===== src/rtl/bit_serializer_pkg.sv =====
// Shared types and helpers for the bit_serializer parallel-to-serial front end.
package bit_serializer_pkg;

  typedef enum logic [1:0] {
    StIdle   = 2'b00,
    StShift  = 2'b01,
    StParity = 2'b10,
    StGap    = 2'b11
  } state_e;

  localparam int unsigned GapCntW = 4;

  // Even parity: XOR of all bits; zero-extension of narrower words is harmless.
  function automatic logic parity_even(input logic [31:0] data);
    return ^data;
  endfunction

endpackage


===== src/rtl/bit_serializer.sv =====
// MSB-first word serializer with optional idle gap; idle line level is 0.
// Build option: define BIT_SERIALIZER_PARITY_EN to append an even-parity trailer bit.
module bit_serializer
  import bit_serializer_pkg::*;
#(
  parameter int unsigned WIDTH = 8,
  parameter int unsigned GAP   = 0
) (
  input  logic             clk_i,
  input  logic             rst_i,
  input  logic             in_valid_i,
  output logic             in_ready_o,
  input  logic [WIDTH-1:0] in_data_i,
  output logic             out_bit_o,
  output logic             out_valid_o,
  output logic             busy_o,
  output logic             word_done_o
);

  localparam int unsigned CntW = $clog2(WIDTH);
  localparam logic [CntW-1:0] CntLast = CntW'(WIDTH - 1);
  localparam logic [GapCntW-1:0] GapLoad = GapCntW'((GAP > 0) ? (GAP - 1) : 0);
  localparam state_e AfterWord = (GAP > 0) ? StGap : StIdle;
`ifdef BIT_SERIALIZER_PARITY_EN
  localparam bit ParityEn = 1'b1;
`else
  localparam bit ParityEn = 1'b0;
`endif

  state_e               state_q;
  logic [WIDTH-1:0]     shreg_q;
  logic [CntW-1:0]      bit_cnt_q;
  logic [GapCntW-1:0]   gap_cnt_q;
  logic                 out_bit_q;
  logic                 out_valid_q;
  logic                 word_done_q;
`ifdef BIT_SERIALIZER_PARITY_EN
  logic                 par_q;
`endif

  logic last_bit;
  logic handshake;

  assign last_bit    = (state_q == StShift) && (bit_cnt_q == '0);
  // Reload on the last-bit cycle only when nothing follows the word.
  assign in_ready_o  = (state_q == StIdle) || (last_bit && (GAP == 0) && !ParityEn);
  assign handshake   = in_valid_i && in_ready_o;

  assign out_bit_o   = out_bit_q;
  assign out_valid_o = out_valid_q;
  assign word_done_o = word_done_q;
  assign busy_o      = (state_q != StIdle);

  always_ff @(posedge clk_i or posedge rst_i) begin
    if (rst_i) begin
      state_q     <= StIdle;
      shreg_q     <= '0;
      bit_cnt_q   <= '0;
      gap_cnt_q   <= '0;
      out_bit_q   <= 1'b0;
      out_valid_q <= 1'b0;
      word_done_q <= 1'b0;
`ifdef BIT_SERIALIZER_PARITY_EN
      par_q       <= 1'b0;
`endif
    end else begin
      word_done_q <= 1'b0;
      if (handshake) begin
        // MSB goes straight to the output register; the rest waits in shreg_q.
        state_q     <= StShift;
        shreg_q     <= {in_data_i[WIDTH-2:0], 1'b0};
        bit_cnt_q   <= CntLast;
        out_bit_q   <= in_data_i[WIDTH-1];
        out_valid_q <= 1'b1;
`ifdef BIT_SERIALIZER_PARITY_EN
        par_q       <= parity_even(32'(in_data_i));
`endif
      end else begin
        unique case (state_q)
          StIdle: begin
            out_bit_q   <= 1'b0;
            out_valid_q <= 1'b0;
          end
          StShift: begin
            if (bit_cnt_q != '0) begin
              out_bit_q   <= shreg_q[WIDTH-1];
              out_valid_q <= 1'b1;
              shreg_q     <= {shreg_q[WIDTH-2:0], 1'b0};
              bit_cnt_q   <= bit_cnt_q - CntW'(1);
              word_done_q <= (bit_cnt_q == CntW'(1)) && !ParityEn;
            end else begin
`ifdef BIT_SERIALIZER_PARITY_EN
              state_q     <= StParity;
              out_bit_q   <= par_q;
              out_valid_q <= 1'b1;
              word_done_q <= 1'b1;
`else
              state_q     <= AfterWord;
              gap_cnt_q   <= GapLoad;
              out_bit_q   <= 1'b0;
              out_valid_q <= 1'b0;
`endif
            end
          end
          StParity: begin
            state_q     <= AfterWord;
            gap_cnt_q   <= GapLoad;
            out_bit_q   <= 1'b0;
            out_valid_q <= 1'b0;
          end
          StGap: begin
            out_bit_q   <= 1'b0;
            out_valid_q <= 1'b0;
            if (gap_cnt_q == '0) begin
              state_q <= StIdle;
            end else begin
              gap_cnt_q <= gap_cnt_q - GapCntW'(1);
            end
          end
          default: begin
            state_q     <= StIdle;
            out_bit_q   <= 1'b0;
            out_valid_q <= 1'b0;
          end
        endcase
      end
    end
  end

endmodule


===== config.mk =====
export PLATFORM = ihp-sg13g2
export DESIGN_NAME = bit_serializer
export DESIGN_NICKNAME = d
export VERILOG_FILES = /design/src/rtl/bit_serializer_pkg.sv /design/src/rtl/bit_serializer.sv
export SDC_FILE = /design/constraint.sdc
export NUM_CORES = 1
export LEC_CHECK = 0
export ABC_AREA = 1
export BUFFER_PORTS_ARGS = -buffer_cell sg13g2_buf_2
export CAP_MARGIN = 40
export CORE_AREA = 25 25 88 91
export DETAILED_ROUTE_END_ITERATION = 8
export DIE_AREA = 0 0 113 116
export PLACE_DENSITY = 0.49
export SYNTH_ARGS = -nofsm -noshare
export SYNTH_HDL_FRONTEND = slang
export SYNTH_SLANG_ARGS = --single-unit

===== constraint.sdc =====
create_clock -name clk_i -period 0.9 [get_ports clk_i]
set_input_delay 0.18 -clock clk_i [delete_from_list [all_inputs] [get_ports clk_i]]
set_output_delay 0.18 -clock clk_i [all_outputs]
set_load 0.02 [all_outputs]

Word level (Yosys, flattened, before mapping)
Cells that the tools add are included.

cells by class
  $add $sub $neg = 2
  equality and inequality tests = 8
  multiplexer cells = 22
  bitwise logic cells = 1
  reductions and logical operators = 16

operators with widths
  kind                   count
  $mux W8                3
  $pmux W4 S3            1
  $mux W3                3
  $mux W4                2
  $mux W1                7
  $mux W2                3
  $ne A3 B3 Y1 const B   2
  $pmux W2 S3            1
  $reduce_bool A2 Y1     3
  $reduce_bool A3 Y1     2
  $eq A2 B2 Y1 const B   2
  $logic_not A4 Y1       1
  $ne A2 B2 Y1 const B   2
  $pmux W1 S2            2
  $reduce_and A4 Y1      1
  $reduce_bool A4 Y1     1
  $sub A4 B1 Y4 const B  1
  $eq A3 B1 Y1 const B   1
  $logic_not A3 Y1       1
  $reduce_and A3 Y1      1
  $reduce_or A3 Y1       1
  $sub A3 B1 Y3 const B  1
  $eq A2 B1 Y1 const B   1
  $logic_and A1 B1 Y1    2
  4 further kinds        4

storage, ports and cells
  register bits after elaboration = 20
  bits of input ports = 11

Logic depth before layout (Yosys ltp)
Gate-level depths: netlist (run 1).

  depth after elaboration = 6
  depth in mapped cells = 6
  mapped depth without buffers = 6

Worst setup path before layout (run 1)
No wires, ideal clock.

  path type = register to register
  start point = register bit_cnt_q[1]
  end point = register shreg_q[3]
  setup time = 0.120 ns
  arrival = 0.620 ns
  data required time = 0.780 ns
  path slack = 0.161 ns
  cell stages (with the launch flop) = 7
  buffers on the path = 1
  clock period less this slack = 0.739 ns
  cell sequence = dfrbpq_1 nor2_2 nand2_2 nand2_2 buf_8 nand3_1 nand3_1

between the ends
  longest elaborated chain between the ends = 6
  elaborated cells between the ends (all ways) = 9
  classes of those cells = mux (1); reduce/logical (8)

RTL lines
  what                          RTL line              source
  from (decl)                   bit_serializer.sv:32  logic [CntW-1:0] bit_cnt_q;
  from (signal assigned)        bit_serializer.sv:72  bit_cnt_q <= CntLast;
  from (signal assigned)        bit_serializer.sv:89  bit_cnt_q <= bit_cnt_q - CntW'(1);
  $logic_not A3 Y1 *            bit_serializer.sv:44  assign last_bit = (state_q == StShift) && (bit_cnt_q == '0);
  $logic_and A1 B1 Y1 *         bit_serializer.sv:44
  $logic_or A1 B1 Y1 *          bit_serializer.sv:46  assign in_ready_o = (state_q == StIdle) || (last_bit && (GAP == 0) && !ParityEn);
  via in_ready_o                bit_serializer.sv:12  output logic in_ready_o,
  $logic_and A1 B1 Y1 *         bit_serializer.sv:47  assign handshake = in_valid_i && in_ready_o;
  $reduce_bool A2 Y1 (no line)  --
  $reduce_and A2 Y1 (no line)   --
  to (signal assigned)          bit_serializer.sv:71  shreg_q <= {in_data_i[WIDTH-2:0], 1'b0};
  to (signal assigned)          bit_serializer.sv:88  shreg_q <= {shreg_q[WIDTH-2:0], 1'b0};
  to (decl)                     bit_serializer.sv:31  logic [WIDTH-1:0] shreg_q;

The timed path passes the listed nets; every way through them passes the cells marked *.
A chain may end at the register's enable or synchronous reset.

Worst setup path after layout (run 1)
  start point = register bit_cnt_q[1]
  end point = output in_ready_o

between the ends
  longest elaborated chain between the ends = 3

RTL lines
  what                 RTL line
  $logic_not A3 Y1     bit_serializer.sv:44
  $logic_and A1 B1 Y1  bit_serializer.sv:44
  $logic_or A1 B1 Y1   bit_serializer.sv:46
  to (decl)            bit_serializer.sv:12

Every way passes these cells.

==> results of run 1 <==
## cells in the mapped netlist
library cell / number
buf_8: 1
a21oi_1: 3
or2_1: 1
nor2_1: 2
nand3_1: 18
o21ai_1: 2
dfrbpq_1: 14
inv_1: 4
xor2_1: 1
nor2_2: 2
inv_2: 2
nor3_1: 1
nand2_1: 10
a21oi_2: 1
nand2_2: 3
## worst paths after layout
kind | from | endpoint | cells past startpoint | slack [ps]
setup / recovery | bit_cnt_q[1] | in_ready_o | 4 | 30
hold / removal | in_data_i[7] | out_bit_o | 3 | 160
setup reg to reg | bit_cnt_q[1] | shreg_q[3] | 7 | 50
hold reg to reg | shreg_q[1] | shreg_q[1] | 2 | 310
max in group asynchronous | rst_i | shreg_q[6] | 4 | 400
min in group asynchronous | rst_i | shreg_q[2] | 2 | 310
## report_power, final
group	total [mW]	internal (mW)	switching (mW)
clock network	0.187	0.0672	0.120
registers	1.27	1.19	0.0844
logic	0.885	0.471	0.414
## area by class of cell
class | instances | area share, %
Sequential cell | 14 | 45.5
Multi-Input combinational cell | 44 | 26.2
Timing Repair Buffer | 34 | 24.1
Inverter | 6 | 2.40
Clock buffer | 3 | 1.80
## metal layers
| layer | GRT usage [%] | wire, µm | vias up |
|---|---|---|---|
| Metal1 | - | - | 300 |
| Metal2 | 6.43 | 1330 | 201 |
| Metal5 | 0 | 0 | - |
| Metal3 | 3.19 | 733 | 0 |
| Metal4 | 0 | 0 | 0 |
## kinds of logic after synthesis
logic type	Yosys count	share of synthesized area, %
XOR/XNOR	1	1.27
AND/OR/NAND/NOR	37	28.3
buffers and inverters	7	5.24
AO/OA/AOI/OAI	6	5.24
flip-flops	14	60.0
## cell usage in the layout (no fill, tap or decap)
cell	Yosys	routed
dfrbpq_1	14	12
inv_2	2	2
nor2_1	2	2
a21oi_2	1	1
nor2_2	2	2
nand2_1	10	10
a21oi_1	3	3
buf_4	0	1
nand2_2	3	3
inv_1	4	4
buf_1	0	12
xor2_1	1	1
o21ai_1	2	2
buf_8	1	5
dfrbpq_2	0	2
nor3_1	1	1
buf_2	0	19
nand3_1	18	18
or2_1	1	1
## per-stage QoR
stage	instance area, µm²	instances	utilization [%]	TNS [ps]	hold WS [ps]
3_3_place_gp	1350	87	33.6	0	294
5_1_grt	1520	101	37.8	-82.7	166
4_1_cts	1420	94	35.5	0	153
2_1_floorplan	1140	65	-	0	277
3_5_place_dp	1350	87	33.6	0	296
6_report	1520	101	37.8	0	161
## flip-flops by register name, indices dropped and copies added (netlist names)
signal and flops:
shreg_q 7, bit_cnt_q 3, out_bit_o 1, out_valid_o 1
state_q 1, word_done_o 1
## worst min-delay path: cells and delay by family
| kind | cells | cell delay, ps |
|---|---|---|
| and+or+nand+nor | 1 | 30 |
| buffers and inverters | 1 | 60 |
| AOI/OAI and AO/OA | 1 | 40 |
## timing repair
| action | in CTS | in global routing |
|---|---|---|
| endpoints found under the setup margin | 1 | 10 |
| setup buffers | 4 | 7 |
| pin swaps | 0 | 3 |
| resized for setup | 3 | 5 |
==> results.toml, run 1 <==
[timing]
fin_ws_ps = 33.4
max_freq_mhz = 1150
rsz0062_at_grt = "yes"
fin_crit_sh_pct = 96.3
fin_skew_ps = 0.611
tightestPinTransition_ps = 147
fanout_violations = 0
fin_crit_ps = 867
finalSetupViolCount = 0
maxSlewViolCount = 0
hold_violations = 0
relSlewSlack_pct = 94.1

[clocking]
cts_sinks = 14
h-tree-depth = 1
clk_pin_slew_ps = 70
clock-root-buffer = "buf_2"
postCtsHoldBufs = 0
numCtsBuffers = 3
clk_latency_ps = 170
cts.path.max_buffers = 2
cts_tree = "done"

[setup_path]
worstPathBufferInverterCount = 1
cp_common_cell = "nand2_2"
critPathSlowestCell = "dfrbpq_2"
critical_path_class = "reg -> out"
cp_top_family = "flip-flops"
critPathMaxFanout = 4
cp-start-kind = "flip-flop"
cp.arrival_ps = 690
endpoint_kind = "output port"
path_cells = "nor2_2 > nand2_2 > nand2_2 > buf_8"
cp.required_ps = 720
cp_slowest_stage_delay_ps = 220

[cells_and_area]
area.growth.synth_to_final_pct = 32.5
drive_above_1_share_pct = 34.7
nets = 114
seq_area_um2 = 689
n_antenna_cell = 0
multi_input_area_um2 = 397
n_fill_cell = 278

[route]
drtPass1Iterations = 4
wl_per_cell_um = 20.4
drt_wl_total_um = 2060
routed-via-count = 501
drc = 0
vias_per_cell = 4.96
drt-initial-drc-count = 44
ant_nets = 0

[place]
port_buffers = 15
gp_congestion = 0.471
hpwl_um = 1630
dp_slack_ps = 45.3

[floorplan]
chipWidth_um = 113
well_tap_count = 0
design.die.area_um2 = 13100
die_y_um = 116
io_pins = 16
core_um2 = 4010
num_rows = 17
start_util_pct = 28.5

[pwr]
vdd_drop_max_v = 0.00454
power.total_mw = 2.34
powerDensity_nw_per_um2 = 1550
p_leak_nw = 160

[synth]
syn_avg_cell_area_um2 = 17.6
ys_seq_area_share_pct = 60.0
yosysTopAreaCellShare_pct = 60.0
syn_area_um2 = 1140
synthDistinctLibCells = 15
yosysWarnings = 1
syn_inst = 65
synth_top_cell_by_area = "dfrbpq_1"
synth_fp_nets = 76
ys_ff_latch = 14
synth.area.top_cells = "dfrbpq_1 60%, nand3_1 14%, nand2_1 6.3%, nand2_2 2.9%, a21oi_1 2.4%"

[run]
drv_cap = 0

[global_route]
grt_max_degree = 8
antenna_found_initial = 0
grt_pass1_vias = 561
grt_use_total_pct = 2.32
grt_pass1_wl_um = 3270
gr-total-overflow = 0

[worst_hold_path]
hp-class = "in -> reg"

[outcome]
status = "complete, no violations"
Note: power is estimated with default switching activity, not from simulation.
==> run 2, diff against run 1 <==
==> constraint.sdc (replaced) <==
create_clock -name clk_i -period 0.8 [get_ports clk_i]
set_input_delay 0.16 -clock clk_i [delete_from_list [all_inputs] [get_ports clk_i]]
set_output_delay 0.16 -clock clk_i [all_outputs]
set_load 0.02 [all_outputs]
==> run 2 against run 1 <==
  * Flip-flop and latch count stayed put
  * Critical path depth is 4 higher
  * Non-clock buffer count is 3 lower
  * Utilization is 0.41 points lower
  * Total power is 13% higher
  * Worst hold slack worse by 19 ps
  * Critical endpoint is now shreg_q[3]
  * Final cell count is 3.0% lower
  * Setup slack worse by 77 ps
  * Sequential power is 11% higher
  * The flow now finishes with violations (negative setup slack)
==> results.toml, run 2 (synthesis results as in run 1) <==
[setup_path]
cp.arrival_ps = 900
critical_path_class = "reg -> reg"
reg2reg_slack_ps = -40
cp.required_ps = 860
cp-start-kind = "flip-flop"
rr_startpoint = "bit_cnt_q[1]"
critPathMaxFanout = 7
reg2reg_depth = 8
r2r_end = "shreg_q[3]"
endpoint_kind = "flip-flop"

[cells_and_area]
design_area_um2 = 1500
largest-register = "shreg_q"
largest_reg_flops = 7
drive_above_1_share_pct = 37.8
area.growth.synth_to_final_pct = 31.1
final_core_util_pct = 37.4
final_common_cell = "buf_2"
nets = 111
layout_common_cells = "19 x buf_2, 18 x nand3_1, 11 x dfrbpq_1, 10 x nand2_1, 9 x buf_1"
final_cells = 98
reg_top3 = "shreg_q: 7 flops, bit_cnt_q: 3 flops"
n_antenna_cell = 0
n_fill_cell = 270

[route]
drc = 0
drt_wl_total_um = 2100
wl_per_cell_um = 21.5
wl_metal2_um = 1370
drtPass1Iterations = 3
ant_nets = 0
routed-via-count = 496
drt-initial-drc-count = 6
metal3RoutedLength_um = 720
vias_per_cell = 5.06
wl_metal4_um = 8

[worst_hold_path]
min_to = "out_bit_o"
hp-class = "in -> reg"
holdCritStartpoint = "in_data_i[7]"
min_path_cells = 3

[pwr]
vdd_drop_max_v = 0.00760
power.total_mw = 2.65
p_leak_nw = 163
powerDensity_nw_per_um2 = 1770

[clocking]
clock-root-buffer = "buf_2"
clk_latency_ps = 170
numCtsBuffers = 3
cts_sinks = 14
h-tree-depth = 1
cts_tree = "done"
clk_pin_slew_ps = 80
postCtsHoldBufs = 0
cts.path.max_buffers = 2

[timing]
holdWs_ps = 143
fin_crit_sh_pct = 105
finalSetupViolCount = 10
maxSlewViolCount = 0
relSlewSlack_pct = 95.4
fin_crit_ps = 843
fin_ws_ps = -43.3
tightestPinTransition_ps = 116
rsz0062_at_grt = "yes"
max_freq_mhz = 1190
hold_violations = 0
fin_skew_ps = 4.00
fanout_violations = 0
setup_tns_ps = -317

[floorplan]
die_y_um = 116
chipWidth_um = 113
num_rows = 17
start_util_pct = 28.5
well_tap_count = 0
design.die.area_um2 = 13100
core_um2 = 4010
io_pins = 16

[place]
placedCellCount = 89
port_buffers = 15
hpwl_um = 1640
dpl_cell_area_um2 = 1370
gp_congestion = 0.470
dp_slack_ps = 63.4

[global_route]
grt_use_total_pct = 2.23
grt_max_degree = 8
grt_pass1_vias = 530
gr-total-overflow = 0
grt_pass1_wl_um = 3250
antenna_found_initial = 0

[run]
drv_cap = 0

[outcome]
failed_checks = "negative setup slack"
status = "finished, violations left"
[run 2: how the worst max path moves through the flow]
| stage | startpoint | to | slack, ps | cells past startpoint |
|---|---|---|---|---|
| finish | bit_cnt_q[1] | shreg_q[3] | -40 | 8 |
| detailed placement | bit_cnt_q[1] | in_ready_o | 60 | 5 |
| global placement | bit_cnt_q[1] | in_ready_o | 70 | 5 |
| floorplan | bit_cnt_q[1] | shreg_q[3] | 60 | 6 |
| CTS | bit_cnt_q[0] | in_ready_o | -40 | 5 |
| global route | bit_cnt_q[1] | in_ready_o | -100 | 5 |
[run 2: routing by layer]
metal   GRT usage (%)  share of wire [%]  vias to the layer above
Metal5              0                  0                        -
Metal1              -                  -                      295
Metal4              0               0.38                        0
Metal3           2.86                 34                        4
Metal2           6.43                 65                      197
[run 2: worst max-delay path, stage by stage, from the launching register on]
cell	delay, ps
dfrbpq_2	210
nor2_2	80
nand2_2	50
nand2_2	40
buf_1	90
buf_8	80
buf_8	70
nand3_1	70
nand3_1	50
[run 2: report_power, final]
part | total (mW) | switching, mW | internal, mW
combinational | 1.04 | 0.481 | 0.556
sequential | 1.41 | 0.0765 | 1.34
clock | 0.206 | 0.130 | 0.0756
[run 2: timing repair]
item	CTS	global route
resized for setup	2	6
pin swaps	1	1
setup buffers	3	3
setup endpoints to repair	1	13
[run 2: layout make-up]
type                       instances  area [µm²]  area share, %
inverter                           6        36.3           2.42
timing repair buffer              31         343           22.9
sequential                        14         691           46.1
clock buffer                       3        27.2           1.82
multi-input combinational         44         401           26.8
